==> config.mk <==
export PLATFORM = asap7
export DESIGN_NAME = mem_port_arbiter_flat
export DESIGN_NICKNAME = d
export VERILOG_FILES = /design/src/rtl/mem_port_arbiter_pkg.sv /design/src/rtl/mem_port_arbiter_if.sv /design/src/rtl/mem_port_arbiter_run_limiter.sv /design/src/rtl/mem_port_arbiter.sv /design/src/flat_wrapper.sv
export SDC_FILE = /design/constraint.sdc
export NUM_CORES = 1
export LEC_CHECK = 0
export BUFFER_PORTS_ARGS = -buffer_cell BUFx2_ASAP7_75t_R
export CORE_UTILIZATION = 30
export CORNER = TC
export DETAILED_ROUTE_END_ITERATION = 6
export GPL_ROUTABILITY_DRIVEN = 0
export PLACE_DENSITY = 0.8
export REMOVE_ABC_BUFFERS = 1
export SYNTH_ARGS = -nofsm -noshare
export SYNTH_HDL_FRONTEND = slang
export SYNTH_SLANG_ARGS = --single-unit
==> constraint.sdc <==
# times in ps, capacitances in fF
create_clock -name clk -period 263 [get_ports clk]
set_clock_uncertainty 5 [all_clocks]
set_input_delay 52.6 -clock clk [delete_from_list [all_inputs] [get_ports clk]]
set_output_delay 52.6 -clock clk [all_outputs]
set_load 1 [all_outputs]
==> src/rtl/mem_port_arbiter_pkg.sv <==
// Shared definitions for the unified memory port arbiter: default bus
// widths, run-counter sizing and the response FSM state encoding.
package mem_port_arbiter_pkg;

    localparam int ABITS_DEF  = 12;
    localparam int DBITS_DEF  = 16;
    localparam int MAXRUN_DEF = 3;

    // Run counter is 3 bits wide, so MAXRUN may range 0..7.
    localparam int RUN_BITS = 3;

    // Type of the access issued in the previous cycle; decides which
    // requester receives the memory's synchronous read data this cycle.
    typedef enum logic [1:0] {
        ST_IDLE = 2'd0,
        ST_RD_F = 2'd1,
        ST_RD_D = 2'd2,
        ST_WR_D = 2'd3
    } arb_state_t;

endpackage

==> src/rtl/mem_port_arbiter_if.sv <==
// Bundle of the fetch, data and memory-array signals around the arbiter.
// master: pipeline stages plus memory array; slave: the arbiter itself.
interface mem_port_arbiter_if #(
    parameter int ABITS = mem_port_arbiter_pkg::ABITS_DEF,
    parameter int DBITS = mem_port_arbiter_pkg::DBITS_DEF
) ();

    logic             f_req;
    logic [ABITS-1:0] f_addr;
    logic             f_gnt;
    logic             f_rvalid;
    logic [DBITS-1:0] f_rdata;

    logic             d_req;
    logic             d_we;
    logic [ABITS-1:0] d_addr;
    logic [DBITS-1:0] d_wdata;
    logic             d_gnt;
    logic             d_rvalid;
    logic [DBITS-1:0] d_rdata;

    logic [ABITS-1:0] m_addr;
    logic             m_we;
    logic [DBITS-1:0] m_din;
    logic [DBITS-1:0] m_dout;

    modport slave (
        input  f_req, f_addr, d_req, d_we, d_addr, d_wdata, m_dout,
        output f_gnt, f_rvalid, f_rdata, d_gnt, d_rvalid, d_rdata,
               m_addr, m_we, m_din
    );

    modport master (
        output f_req, f_addr, d_req, d_we, d_addr, d_wdata, m_dout,
        input  f_gnt, f_rvalid, f_rdata, d_gnt, d_rvalid, d_rdata,
               m_addr, m_we, m_din
    );

endinterface

==> src/rtl/mem_port_arbiter_run_limiter.sv <==
// Two-requester conflict resolver. The burst requester wins conflicts
// until it has taken MAXRUN consecutive grants while the waiting
// requester was pending; then the waiting requester is served once.
module run_limiter
    import mem_port_arbiter_pkg::*;
#(
    parameter int MAXRUN = MAXRUN_DEF
) (
    input  logic clk,
    input  logic rst,
    input  logic wait_req,
    input  logic burst_req,
    output logic wait_gnt,
    output logic burst_gnt
);

    localparam logic [RUN_BITS-1:0] RUN_MAX = '1;

    logic [RUN_BITS-1:0] run;
    logic                burst_wins;

    // Winner selection; nothing is granted while reset is held.
    always_comb begin
        burst_wins = (run < RUN_BITS'(MAXRUN));
        wait_gnt   = ~rst & wait_req  & ~(burst_req & burst_wins);
        burst_gnt  = ~rst & burst_req & ~(wait_req & ~burst_wins);
    end

    // Count burst grants taken over a waiting requester; any other outcome clears.
    always_ff @(posedge clk or posedge rst) begin
        if (rst) begin
            run <= '0;
        end else if (wait_req && burst_req && burst_wins) begin
            run <= (run == RUN_MAX) ? run : run + 1'b1;
        end else begin
            run <= '0;
        end
    end

endmodule

==> src/rtl/mem_port_arbiter.sv <==
// Shares the single read/write port of the unified instruction/data
// memory between fetch and load/store, one access per cycle, and routes
// the one-cycle-late read data back to whoever issued the read.
module mem_port_arbiter
    import mem_port_arbiter_pkg::*;
#(
    parameter int ABITS  = ABITS_DEF,
    parameter int DBITS  = DBITS_DEF,
    parameter int MAXRUN = MAXRUN_DEF
) (
    input  logic               clk,
    input  logic               rst,
    mem_port_arbiter_if.slave  bus
);

    arb_state_t       state;
    logic             f_gnt;
    logic             d_gnt;
    logic [ABITS-1:0] addr_sel;
    logic [ABITS-1:0] addr_hold;
    logic             f_rvalid;
    logic             d_rvalid;

    run_limiter #(
        .MAXRUN (MAXRUN)
    ) u_run_limiter (
        .clk       (clk),
        .rst       (rst),
        .wait_req  (bus.f_req),
        .burst_req (bus.d_req),
        .wait_gnt  (f_gnt),
        .burst_gnt (d_gnt)
    );

    // Memory address follows the winner; with no grant the last address is kept.
    always_comb begin
        addr_sel = addr_hold;
        if (f_gnt) begin
            addr_sel = bus.f_addr;
        end else if (d_gnt) begin
            addr_sel = bus.d_addr;
        end
    end

    // Remember the most recent address driven to the array.
    always_ff @(posedge clk or posedge rst) begin
        if (rst) begin
            addr_hold <= '0;
        end else begin
            addr_hold <= addr_sel;
        end
    end

    // Response FSM: record what was issued so next cycle's data goes to the right stage.
    always_ff @(posedge clk or posedge rst) begin
        if (rst) begin
            state <= ST_IDLE;
        end else if (f_gnt) begin
            state <= ST_RD_F;
        end else if (d_gnt) begin
            state <= bus.d_we ? ST_WR_D : ST_RD_D;
        end else begin
            state <= ST_IDLE;
        end
    end

    assign f_rvalid = (state == ST_RD_F);
    assign d_rvalid = (state == ST_RD_D);

    assign bus.f_gnt    = f_gnt;
    assign bus.d_gnt    = d_gnt;
    assign bus.m_addr   = addr_sel;
    assign bus.m_we     = d_gnt & bus.d_we;
    assign bus.m_din    = bus.d_wdata;
    assign bus.f_rvalid = f_rvalid;
    assign bus.d_rvalid = d_rvalid;
    assign bus.f_rdata  = f_rvalid ? bus.m_dout : '0;
    assign bus.d_rdata  = d_rvalid ? bus.m_dout : '0;

endmodule
==> src/flat_wrapper.sv <==
// flat-port wrapper written by rule: the top's interface ports become plain ports
module mem_port_arbiter_flat import mem_port_arbiter_pkg::*;
#(
    parameter int ABITS  = ABITS_DEF,
    parameter int DBITS  = DBITS_DEF,
    parameter int MAXRUN = MAXRUN_DEF
)
  (clk, rst, bus_f_req, bus_f_addr, bus_d_req, bus_d_we, bus_d_addr, bus_d_wdata, bus_m_dout, bus_f_gnt, bus_f_rvalid, bus_f_rdata, bus_d_gnt, bus_d_rvalid, bus_d_rdata, bus_m_addr, bus_m_we, bus_m_din);
  mem_port_arbiter_if #(.ABITS(ABITS), .DBITS(DBITS)) bus_i ();
  input  logic clk;
  input  logic rst;
  input wire logic [$bits(bus_i.f_req)-1:0] bus_f_req;
  input wire logic [$bits(bus_i.f_addr)-1:0] bus_f_addr;
  input wire logic [$bits(bus_i.d_req)-1:0] bus_d_req;
  input wire logic [$bits(bus_i.d_we)-1:0] bus_d_we;
  input wire logic [$bits(bus_i.d_addr)-1:0] bus_d_addr;
  input wire logic [$bits(bus_i.d_wdata)-1:0] bus_d_wdata;
  input wire logic [$bits(bus_i.m_dout)-1:0] bus_m_dout;
  output wire logic [$bits(bus_i.f_gnt)-1:0] bus_f_gnt;
  output wire logic [$bits(bus_i.f_rvalid)-1:0] bus_f_rvalid;
  output wire logic [$bits(bus_i.f_rdata)-1:0] bus_f_rdata;
  output wire logic [$bits(bus_i.d_gnt)-1:0] bus_d_gnt;
  output wire logic [$bits(bus_i.d_rvalid)-1:0] bus_d_rvalid;
  output wire logic [$bits(bus_i.d_rdata)-1:0] bus_d_rdata;
  output wire logic [$bits(bus_i.m_addr)-1:0] bus_m_addr;
  output wire logic [$bits(bus_i.m_we)-1:0] bus_m_we;
  output wire logic [$bits(bus_i.m_din)-1:0] bus_m_din;
  assign bus_i.f_req = bus_f_req;
  assign bus_i.f_addr = bus_f_addr;
  assign bus_i.d_req = bus_d_req;
  assign bus_i.d_we = bus_d_we;
  assign bus_i.d_addr = bus_d_addr;
  assign bus_i.d_wdata = bus_d_wdata;
  assign bus_i.m_dout = bus_m_dout;
  assign bus_f_gnt = bus_i.f_gnt;
  assign bus_f_rvalid = bus_i.f_rvalid;
  assign bus_f_rdata = bus_i.f_rdata;
  assign bus_d_gnt = bus_i.d_gnt;
  assign bus_d_rvalid = bus_i.d_rvalid;
  assign bus_d_rdata = bus_i.d_rdata;
  assign bus_m_addr = bus_i.m_addr;
  assign bus_m_we = bus_i.m_we;
  assign bus_m_din = bus_i.m_din;
  mem_port_arbiter #(.ABITS(ABITS), .DBITS(DBITS), .MAXRUN(MAXRUN)) u_core (.clk(clk), .rst(rst), .bus(bus_i));
endmodule
==> impl_metrics.toml, run 1 <==
[logic_synthesis]
ys.flop_type = "DFFASRHQNx1"
synthArstFlopShare_pct = 100
yosysWarnings = 1
synthTopCellsByArea = "DFFASRHQNx1 37%, AND3x1 18%, OA22x2 11%"
synth_area_leader_cell = "DFFASRHQNx1"
synth_cells = 128
synth_top_area_share_pct = 36.8
ys_seq_elements = 16
synth.yosys.seq_area_share_pct = 36.8
syn-cell-area_um2 = 16.5
synth.avg_cell_area_um2 = 0.129
synth_cell_type_count = 19

[min_path]
worstHoldPathType = "in -> reg"
worstHoldStart = "bus_f_req"

[sta]
setup_violations = 15
tightest_slew_ps = 49.3
finalCritPeriodShare_pct = 127
fin_ws_ps = -71.1
grt_setup_unrepaired = "true"
hold_viol_final = 0
drv_slew = 0
final.min_clock_period_ps = 334
clock.fmax_mhz = 2990
hold_ws_ps = 20.4
maxSlewHeadroom_pct = 84.6

[power]
leakagePower_uw = 0.0222
cellPowerDensity_nw_per_um2 = 7560
max-vdd-ir-drop_v = 0.00146
power_uw = 196

[die]
row_count = 27
coreArea_um2 = 53.5
initial_core_util_pct = 30.7
die_w_um = 9.41
die_area_um2 = 88.5
die_h_um = 9.41
ios = 126

[drt]
wirelength_um = 492
wl_m2_um = 166
drt_drc_violations_left = 0
antenna_left = 0
drt_iter0_drc = 18
vias = 1623
top_layer = "M6"
vias_per_cell = 5.71
dr.pass1.iters = 2
wl_per_cell_um = 1.73
wl_m3_um = 191
m4_length_um = 98

[placement]
hpwl_um = 382
post-place-ws_ps = -24.1
placed_cells = 272
portBuffers = 93

[global_route]
grt_first_pass_wirelength_um = 715
grt_overflow = 0
grt_pass1_vias = 1551
grt.total_usage_pct = 6.25
grt_max_degree = 18

[setup_path]
cp_data_arrival_time_ps = 276
crit_path_start_kind = "flip-flop"
cp_max_fo = 5
timing.critical_path.from = "u_core.u_run_limiter.run[1]"
crit_required_ps = 205
worst_setup_path_end_kind = "output port"
worstReg2RegStart = "u_core.u_run_limiter.run[1]"
crit_type = "reg -> out"

[cells_and_area]
fin_util_pct = 48.4
nFillCells = 292
multi_input_area_um2 = 7.80
n_antenna_cell = 0
areaGrowthSynthToFinish_pct = 57.5
final_nets = 293
fin_cells = 284
drive_gt1_share_pct = 60.0
regArea_um2 = 6.07

[cts]
clock_path_buffers = 2
root_buffer = "BUFx2"
clkTransAtPathRegs_ps = 27
cts.sinks = 16
cts_buffers = 3
holdBufCountCts = 0
cts_tree = "built"
clk_latency_ps = 43
ctsHtreeMaxLevel = 1

[run]
drv_cap = 0

[status]
status = "finished, violations left"
violations = "setup timing"
-- cells in the mapped netlist, types with 2 or more instances --
cell,number
NOR2x1,12
BUFx2,23
INVx1,3
DFFASRHQNx1,16
OA22x2,12
AND3x1,34
BUFx6f,2
AO21x1,13
AND2x2,3
-- layout make-up --
class	count	area share, %
tie	16	2.70
clock buffer	3	0.844
multi-input combinational	79	30.1
timing repair buffer	110	35.3
inverter	5	1.29
sequential	16	23.4
tap	54	6.07
timing repair inverter	1	0.281
-- final timing paths --
path                                               endpoint  slack [ps]  cells past startpoint
worst max-delay path                          bus_m_addr[2]         -71                      7
worst min-delay path            u_core.u_run_limiter.run[0]          20                      2
worst max register to register          u_core.addr_hold[3]          22                      6
worst min register to register          u_core.addr_hold[8]          73                      2
max in group asynchronous               u_core.addr_hold[4]         207                      3
min in group asynchronous                   u_core.state[1]          26                      3
-- repair_timing --
| item | 4_1_cts | 5_1_grt |
|---|---|---|
| pin swaps | 2 | 19 |
| setup buffers | 3 | 5 |
| endpoints found under the setup margin | 49 | 47 |
| gates resized for setup | 18 | 20 |
| gates cloned | 1 | 1 |
| hold endpoints to repair | 0 | 0 |
-- flip-flops by register name, summed over array words and instances (netlist names) --
signal / cells
u_core.addr_hold: 12
u_core.state: 2
u_core.u_run_limiter.run: 2
-- cells in the final DEF, fill, tap and decap left out, drive strengths merged --
cell and n:
OA21 1, OA211 1, BUF 113, INV 6, XOR2 1, AND2 3, OA22 12, TIEHI 16
AND3 34, AO21 13, OR2 1, OR3 1, NOR2 12, DFFASRHQN 16
-- kinds of logic after synthesis --
| group | count (synthesis) | share of synthesized area (%) |
|---|---|---|
| simple gates | 51 | 27.2 |
| buf+inv | 32 | 15.9 |
| xor+xnor | 1 | 0.974 |
| compound gates | 27 | 18.9 |
| flops | 16 | 36.8 |
| other cells | 1 | 0.266 |
-- worst max-delay path, cell delays in order (launching register included) --
cell         delay [ps]
DFFASRHQNx1          68
OR2x2                29
OA211x2              40
BUFx3                24
BUFx6f               19
NOR2x1               10
OA22x2               24
BUFx3                18
-- metrics by stage --
stage,setup TNS [ps],area [um2]
global placement,-224,24.1
finish,-974,25.9
global route,-1105,25.9
detailed placement,-268,24.1
CTS,-925,25.0
floorplan,-340,14.8
-- power by group --
group	internal (uW)	total, uW	switching, uW
clock network	11.9	33.3	21.4
registers	69.1	73.8	4.75
logic	52.9	88.9	36.0
-- metal layers --
metal	up-vias	track usage [%]
M1	614	-
M2	802	12.5
M3	147	10.4
M4	48	5.78
M5	12	1.80
M6	0	1.05
M7	-	0
No activity file was read; power rests on OpenSTA's default activity.
==> run 2, diff against run 1 <==
--- a/config.mk
+++ b/config.mk
@@ -6,12 +6,13 @@
 export NUM_CORES = 1
 export LEC_CHECK = 0
 export BUFFER_PORTS_ARGS = -buffer_cell BUFx2_ASAP7_75t_R
-export CORE_UTILIZATION = 30
+export CORE_UTILIZATION = 35
 export CORNER = TC
 export DETAILED_ROUTE_END_ITERATION = 6
 export GPL_ROUTABILITY_DRIVEN = 0
-export PLACE_DENSITY = 0.8
+export PLACE_DENSITY = 0.9
 export REMOVE_ABC_BUFFERS = 1
+export SKIP_CTS_REPAIR_TIMING = 1
 export SYNTH_ARGS = -nofsm -noshare
 export SYNTH_HDL_FRONTEND = slang
 export SYNTH_SLANG_ARGS = --single-unit
==> run 2 against run 1 <==
  * The flow still finishes with violations (setup timing)
  * Worst hold slack worse by 0.80 ps
  * Largest cell class unchanged
  * Largest power group unchanged
  * Count of clock-buffer cells in the layout is 1 higher
  * Highest routed layer unchanged
  * Global-route usage is 0.82 points higher
==> impl_metrics.toml, run 2 (synthesis gave the netlist of run 1 again) <==
[status]
status = "finished, violations left"
violations = "setup timing"

[cts]
cts.sinks = 16
root_buffer = "BUFx2"
clkTransAtPathRegs_ps = 30
cts_tree = "built"
clock_path_buffers = 2
cts_buffers = 3
clk_latency_ps = 45
ctsHtreeMaxLevel = 1

[drt]
vias_per_cell = 5.61
antenna_left = 0
wl_m3_um = 189
dr.pass1.iters = 3
drt_drc_violations_left = 0
wl_m2_um = 147
wirelength_um = 481
drt_iter0_drc = 10
wl_per_cell_um = 1.74
vias = 1549
m4_length_um = 106

[power]
combinationalPowerShare_pct = 40.5
p_seq_share_pct = 35.9
cellPowerDensity_nw_per_um2 = 8220
leakagePower_uw = 0.0204
intPower_uw = 142
clkPwrFrac_pct = 23.6
net-switching-power_uw = 63.6
max-vdd-ir-drop_v = 0.00152
swShare_pct = 30.9

[cells_and_area]
final_common_cell = "BUFx2"
drive_gt1_share_pct = 59.3
top_register = "u_core.addr_hold"
fin_util_pct = 54.4
final_cell_mix = "83 x BUFx2, 34 x AND3x1, 22 x BUFx3"
final_nets = 288
postLayoutCellArea_um2 = 25.0
fin_cells = 276
n_antenna_cell = 0
largestRegisters = "u_core.addr_hold: 12 flops, u_core.state: 2 flops, u_core.u_run_limiter.run: 2 flops"
largest_reg_flops = 12
areaGrowthSynthToFinish_pct = 51.9

[global_route]
grt_max_degree = 18
grt.total_usage_pct = 7.07
grt_overflow = 0
grt_first_pass_wirelength_um = 705
grt_pass1_vias = 1525

[setup_path]
r2r_setup_slack_ps = 22
crit_required_ps = 205
crit_type = "reg -> out"
cp_cell_sequence = "OR2x2 > OA211x2 > BUFx6f > AO21x1 > OA22x2 > BUFx2"
crit_path_start_kind = "flip-flop"
critPathSlowestCell = "DFFASRHQNx1"
critPathBufInv = 2
cp_max_fo = 8
cp_data_arrival_time_ps = 276
crit_family = "compound AO/OA/AOI/OAI gates"
slowest_delay_ps = 69
worst_setup_path_end_kind = "output port"

[sta]
grt_setup_unrepaired = "true"
tightest_slew_ps = 49.4
finalSetupTns_ps = -944
final.min_clock_period_ps = 334
maxSlewHeadroom_pct = 84.6
clock.fmax_mhz = 3000
hold_viol_final = 0
drv_slew = 0
setup_violations = 15
finalCritPeriodShare_pct = 127
fin_ws_ps = -70.6

[die]
row_count = 25
coreArea_um2 = 45.9
die_w_um = 8.86
die_h_um = 8.86
initial_core_util_pct = 35.8
die_area_um2 = 78.4
ios = 126

[placement]
hpwl_um = 369
dpl-instance-area_um2 = 24.0
post-place-ws_ps = -17.8
portBuffers = 93
placed_cells = 269

[run]
drv_cap = 0

[min_path]
worstHoldPathType = "in -> reg"
-- run 2: cell count changes in the layout (fill, tap and decap cells not counted), sizes merged --
cell  delta
INV      -1
BUF      -3
-- run 2: stage by stage --
step           power, uW  hold WS [ps]
2_1_floorplan        116          43.3
3_3_place_gp         153          73.4
3_5_place_dp         154          73.6
4_1_cts              202          18.6
5_1_grt              212          19.0
6_report             206          19.6
-- run 2: power by group through the flow --
stage               combinational, uW  clock, uW  sequential (uW)
finish                           83.2       48.6             73.8
global route                     87.4       50.7             74.3
CTS                              78.5       49.6             73.5
detailed placement               78.3          0             75.3
global placement                 77.7          0             75.2
floorplan                        39.1          0             76.9
-- run 2: layer usage --
metal	part of all wire [%]	up-vias	track usage, %
M4	22	43	6.45
M1	-	605	-
M7	0	-	0
M3	39	127	12.4
M5	6.0	12	2.44
M2	31	762	13.0
M6	1.9	0	1.30
-- run 2: area by class of cell --
class / count / area (um2)
repair buffers: 106 / 8.31
clock buffers: 4 / 0.394
flip-flops and latches: 16 / 6.07
fillers: 245 / 20.9
tie cells: 16 / 0.700
well taps: 50 / 1.46
multi-input cells: 79 / 7.74
inverters: 5 / 0.335
-- run 2: final timing paths --
check,start,cells after the start,end
setup / recovery,u_core.u_run_limiter.run[1],6,bus_m_addr[1]
hold / removal,bus_d_we,2,u_core.state[0]
setup reg to reg,u_core.u_run_limiter.run[1],6,u_core.addr_hold[2]
hold reg to reg,u_core.addr_hold[7],2,u_core.addr_hold[7]
max in group asynchronous,rst,3,u_core.addr_hold[10]
min in group asynchronous,rst,3,u_core.addr_hold[1]
-- run 2: worst register-to-register path, delay by kind of cell, from the launching register on --
family          cells  stage delay (ps)
compound gates      3               76
flops               1               69
simple gates        1               41
buf+inv             2               36
==> run 3, diff against run 2 <==
==> constraint.sdc (replaced) <==
# times in ps, capacitances in fF
create_clock -name clk -period 263 [get_ports clk]
set_clock_uncertainty 5 [all_clocks]
set_input_delay 13.15 -clock clk [delete_from_list [all_inputs] [get_ports clk]]
set_output_delay 13.15 -clock clk [all_outputs]
set_load 1 [all_outputs]
==> run 3 against run 2 <==
  * The run still ends with setup timing unresolved
  * Sequential power about the same
  * Register-to-register slack worse by 7 ps
  * Critical path type unchanged
  * Non-clock buffer count up 23
  * Critical endpoint is now bus_m_addr[5]
  * Die area unchanged
  * Critical path depth unchanged
  * Global-route usage up 0.072 points
==> impl_metrics.toml, run 3 (synthesis gave the netlist of run 1 again) <==
[die]
die_w_um = 8.86
coreArea_um2 = 45.9
die_area_um2 = 78.4
initial_core_util_pct = 35.8
row_count = 25
die_h_um = 8.86
ios = 126

[global_route]
grt_pass1_vias = 1513
grt_overflow = 0
grt_first_pass_wirelength_um = 715
grt_max_degree = 18
grt.total_usage_pct = 7.14

[sta]
finalSetupTns_ps = -416
maxSlewHeadroom_pct = 65.2
final.min_clock_period_ps = 297
finalCritPeriodShare_pct = 113
setup_violations = 14
tightest_slew_ps = 111
fin_ws_ps = -34.4
hold_viol_final = 0
drv_slew = 0
clock.fmax_mhz = 3360
grt_setup_unrepaired = "true"

[cells_and_area]
regArea_um2 = 6.07
largest_reg_flops = 12
top_register = "u_core.addr_hold"
multi_input_area_um2 = 7.74
nFillCells = 253
drive_gt1_share_pct = 62.2
areaGrowthSynthToFinish_pct = 60.6
largestRegisters = "u_core.addr_hold: 12 flops, u_core.state: 2 flops, u_core.u_run_limiter.run: 2 flops"
n_antenna_cell = 0
final_cell_mix = "112 x BUFx2, 34 x AND3x1, 18 x BUFx3"
final_nets = 311
final_common_cell = "BUFx2"
fin_cells = 299

[drt]
drt_iter0_drc = 13
wirelength_um = 515
wl_m3_um = 224
m4_length_um = 106
antenna_left = 0
wl_m2_um = 154
vias = 1654
dr.pass1.iters = 4
drt_drc_violations_left = 0
vias_per_cell = 5.53
wl_per_cell_um = 1.72

[placement]
hpwl_um = 374
placed_cells = 265
portBuffers = 93

[cts]
cts_buffers = 3
root_buffer = "BUFx2"
cts_tree = "built"
ctsHtreeMaxLevel = 1
clock_path_buffers = 2
clkTransAtPathRegs_ps = 29
clk_latency_ps = 44
cts.sinks = 16

[setup_path]
crit_path_start_kind = "flip-flop"
slowest_delay_ps = 72
crit_type = "reg -> out"
cp_cell_sequence = "OR2x2 > OA211x2 > BUFx6f > AO21x1 > OA22x2 > BUFx3"
worst_setup_path_end_kind = "output port"
cp_data_arrival_time_ps = 279
cp_max_fo = 8
crit_required_ps = 245
critPathSlowestCell = "DFFASRHQNx1"

[power]
cellPowerDensity_nw_per_um2 = 7960
max-vdd-ir-drop_v = 0.00185
leakagePower_uw = 0.0213

[min_path]
worstHoldPathType = "in -> async"

[run]
drv_cap = 0

[status]
status = "finished, violations left"
violations = "setup timing"
## run 3: changes by cell type in the layout (fill, tap and decap cells not counted), sizes merged
| cell | previous run | this run |
|---|---|---|
| BUF | 110 | 133 |
## run 3: worst paths after layout
path / slack (ps) / startpoint / to / cells past startpoint
worst max-delay path: -34 / u_core.u_run_limiter.run[1] / bus_m_addr[5] / 6
worst min-delay path: 2 / rst / u_core.addr_hold[3] / 4
worst max register to register: 15 / u_core.u_run_limiter.run[1] / u_core.addr_hold[1] / 6
worst min register to register: 72 / u_core.addr_hold[9] / u_core.addr_hold[9] / 2
max in group asynchronous: 230 / rst / u_core.state[1] / 4
min in group clk: 3 / bus_f_addr[4] / u_core.addr_hold[4] / 3
## run 3: stage by stage
step | area [um2] | setup WS [ps] | power, uW | hold slack, ps | util (%)
detailed placement | 23.6 | 13.8 | 152 | 21.4 | 51.5
finish | 26.4 | -34.4 | 210 | 1.71 | 57.6
global route | 26.4 | -41.1 | 217 | 0.956 | 57.6
global placement | 23.6 | 18.2 | 152 | 21.4 | 51.5
CTS | 24.0 | -40.9 | 200 | -21.4 | 52.3
floorplan | 14.8 | 19.2 | 116 | 3.83 | -
## run 3: worst max-delay path: cells and delay by family, from the launching register on
family                 cells  cell delay (ps)
buffers and inverters      2               44
AOI/OAI and AO/OA          3               88
DFF                        1               72
and+or+nand+nor            1               29
## run 3: power breakdown
part,switching [uW],internal (uW),total (uW)
Sequential,4.47,69.0,73.5
Clock,22.7,24.4,47.1
Combinational,36.7,53.0,89.8
## run 3: layout make-up
cell class	instances	share of cell area, %
tap	50	5.52
sequential	16	22.9
tie	16	2.65
timing repair buffer	129	37.1
inverter	5	0.993
multi-input combinational	79	29.3
clock buffer	4	1.49
## run 3: routing by layer
| layer | part of all wire (%) | vias to the layer above | track usage (%) |
|---|---|---|---|
| M6 | 1.7 | 0 | 1.30 |
| M5 | 3.9 | 12 | 1.55 |
| M3 | 43 | 139 | 12.9 |
| M2 | 30 | 812 | 13.5 |
| M7 | 0 | - | 0 |
| M4 | 21 | 40 | 6.50 |
| M1 | - | 651 | - |
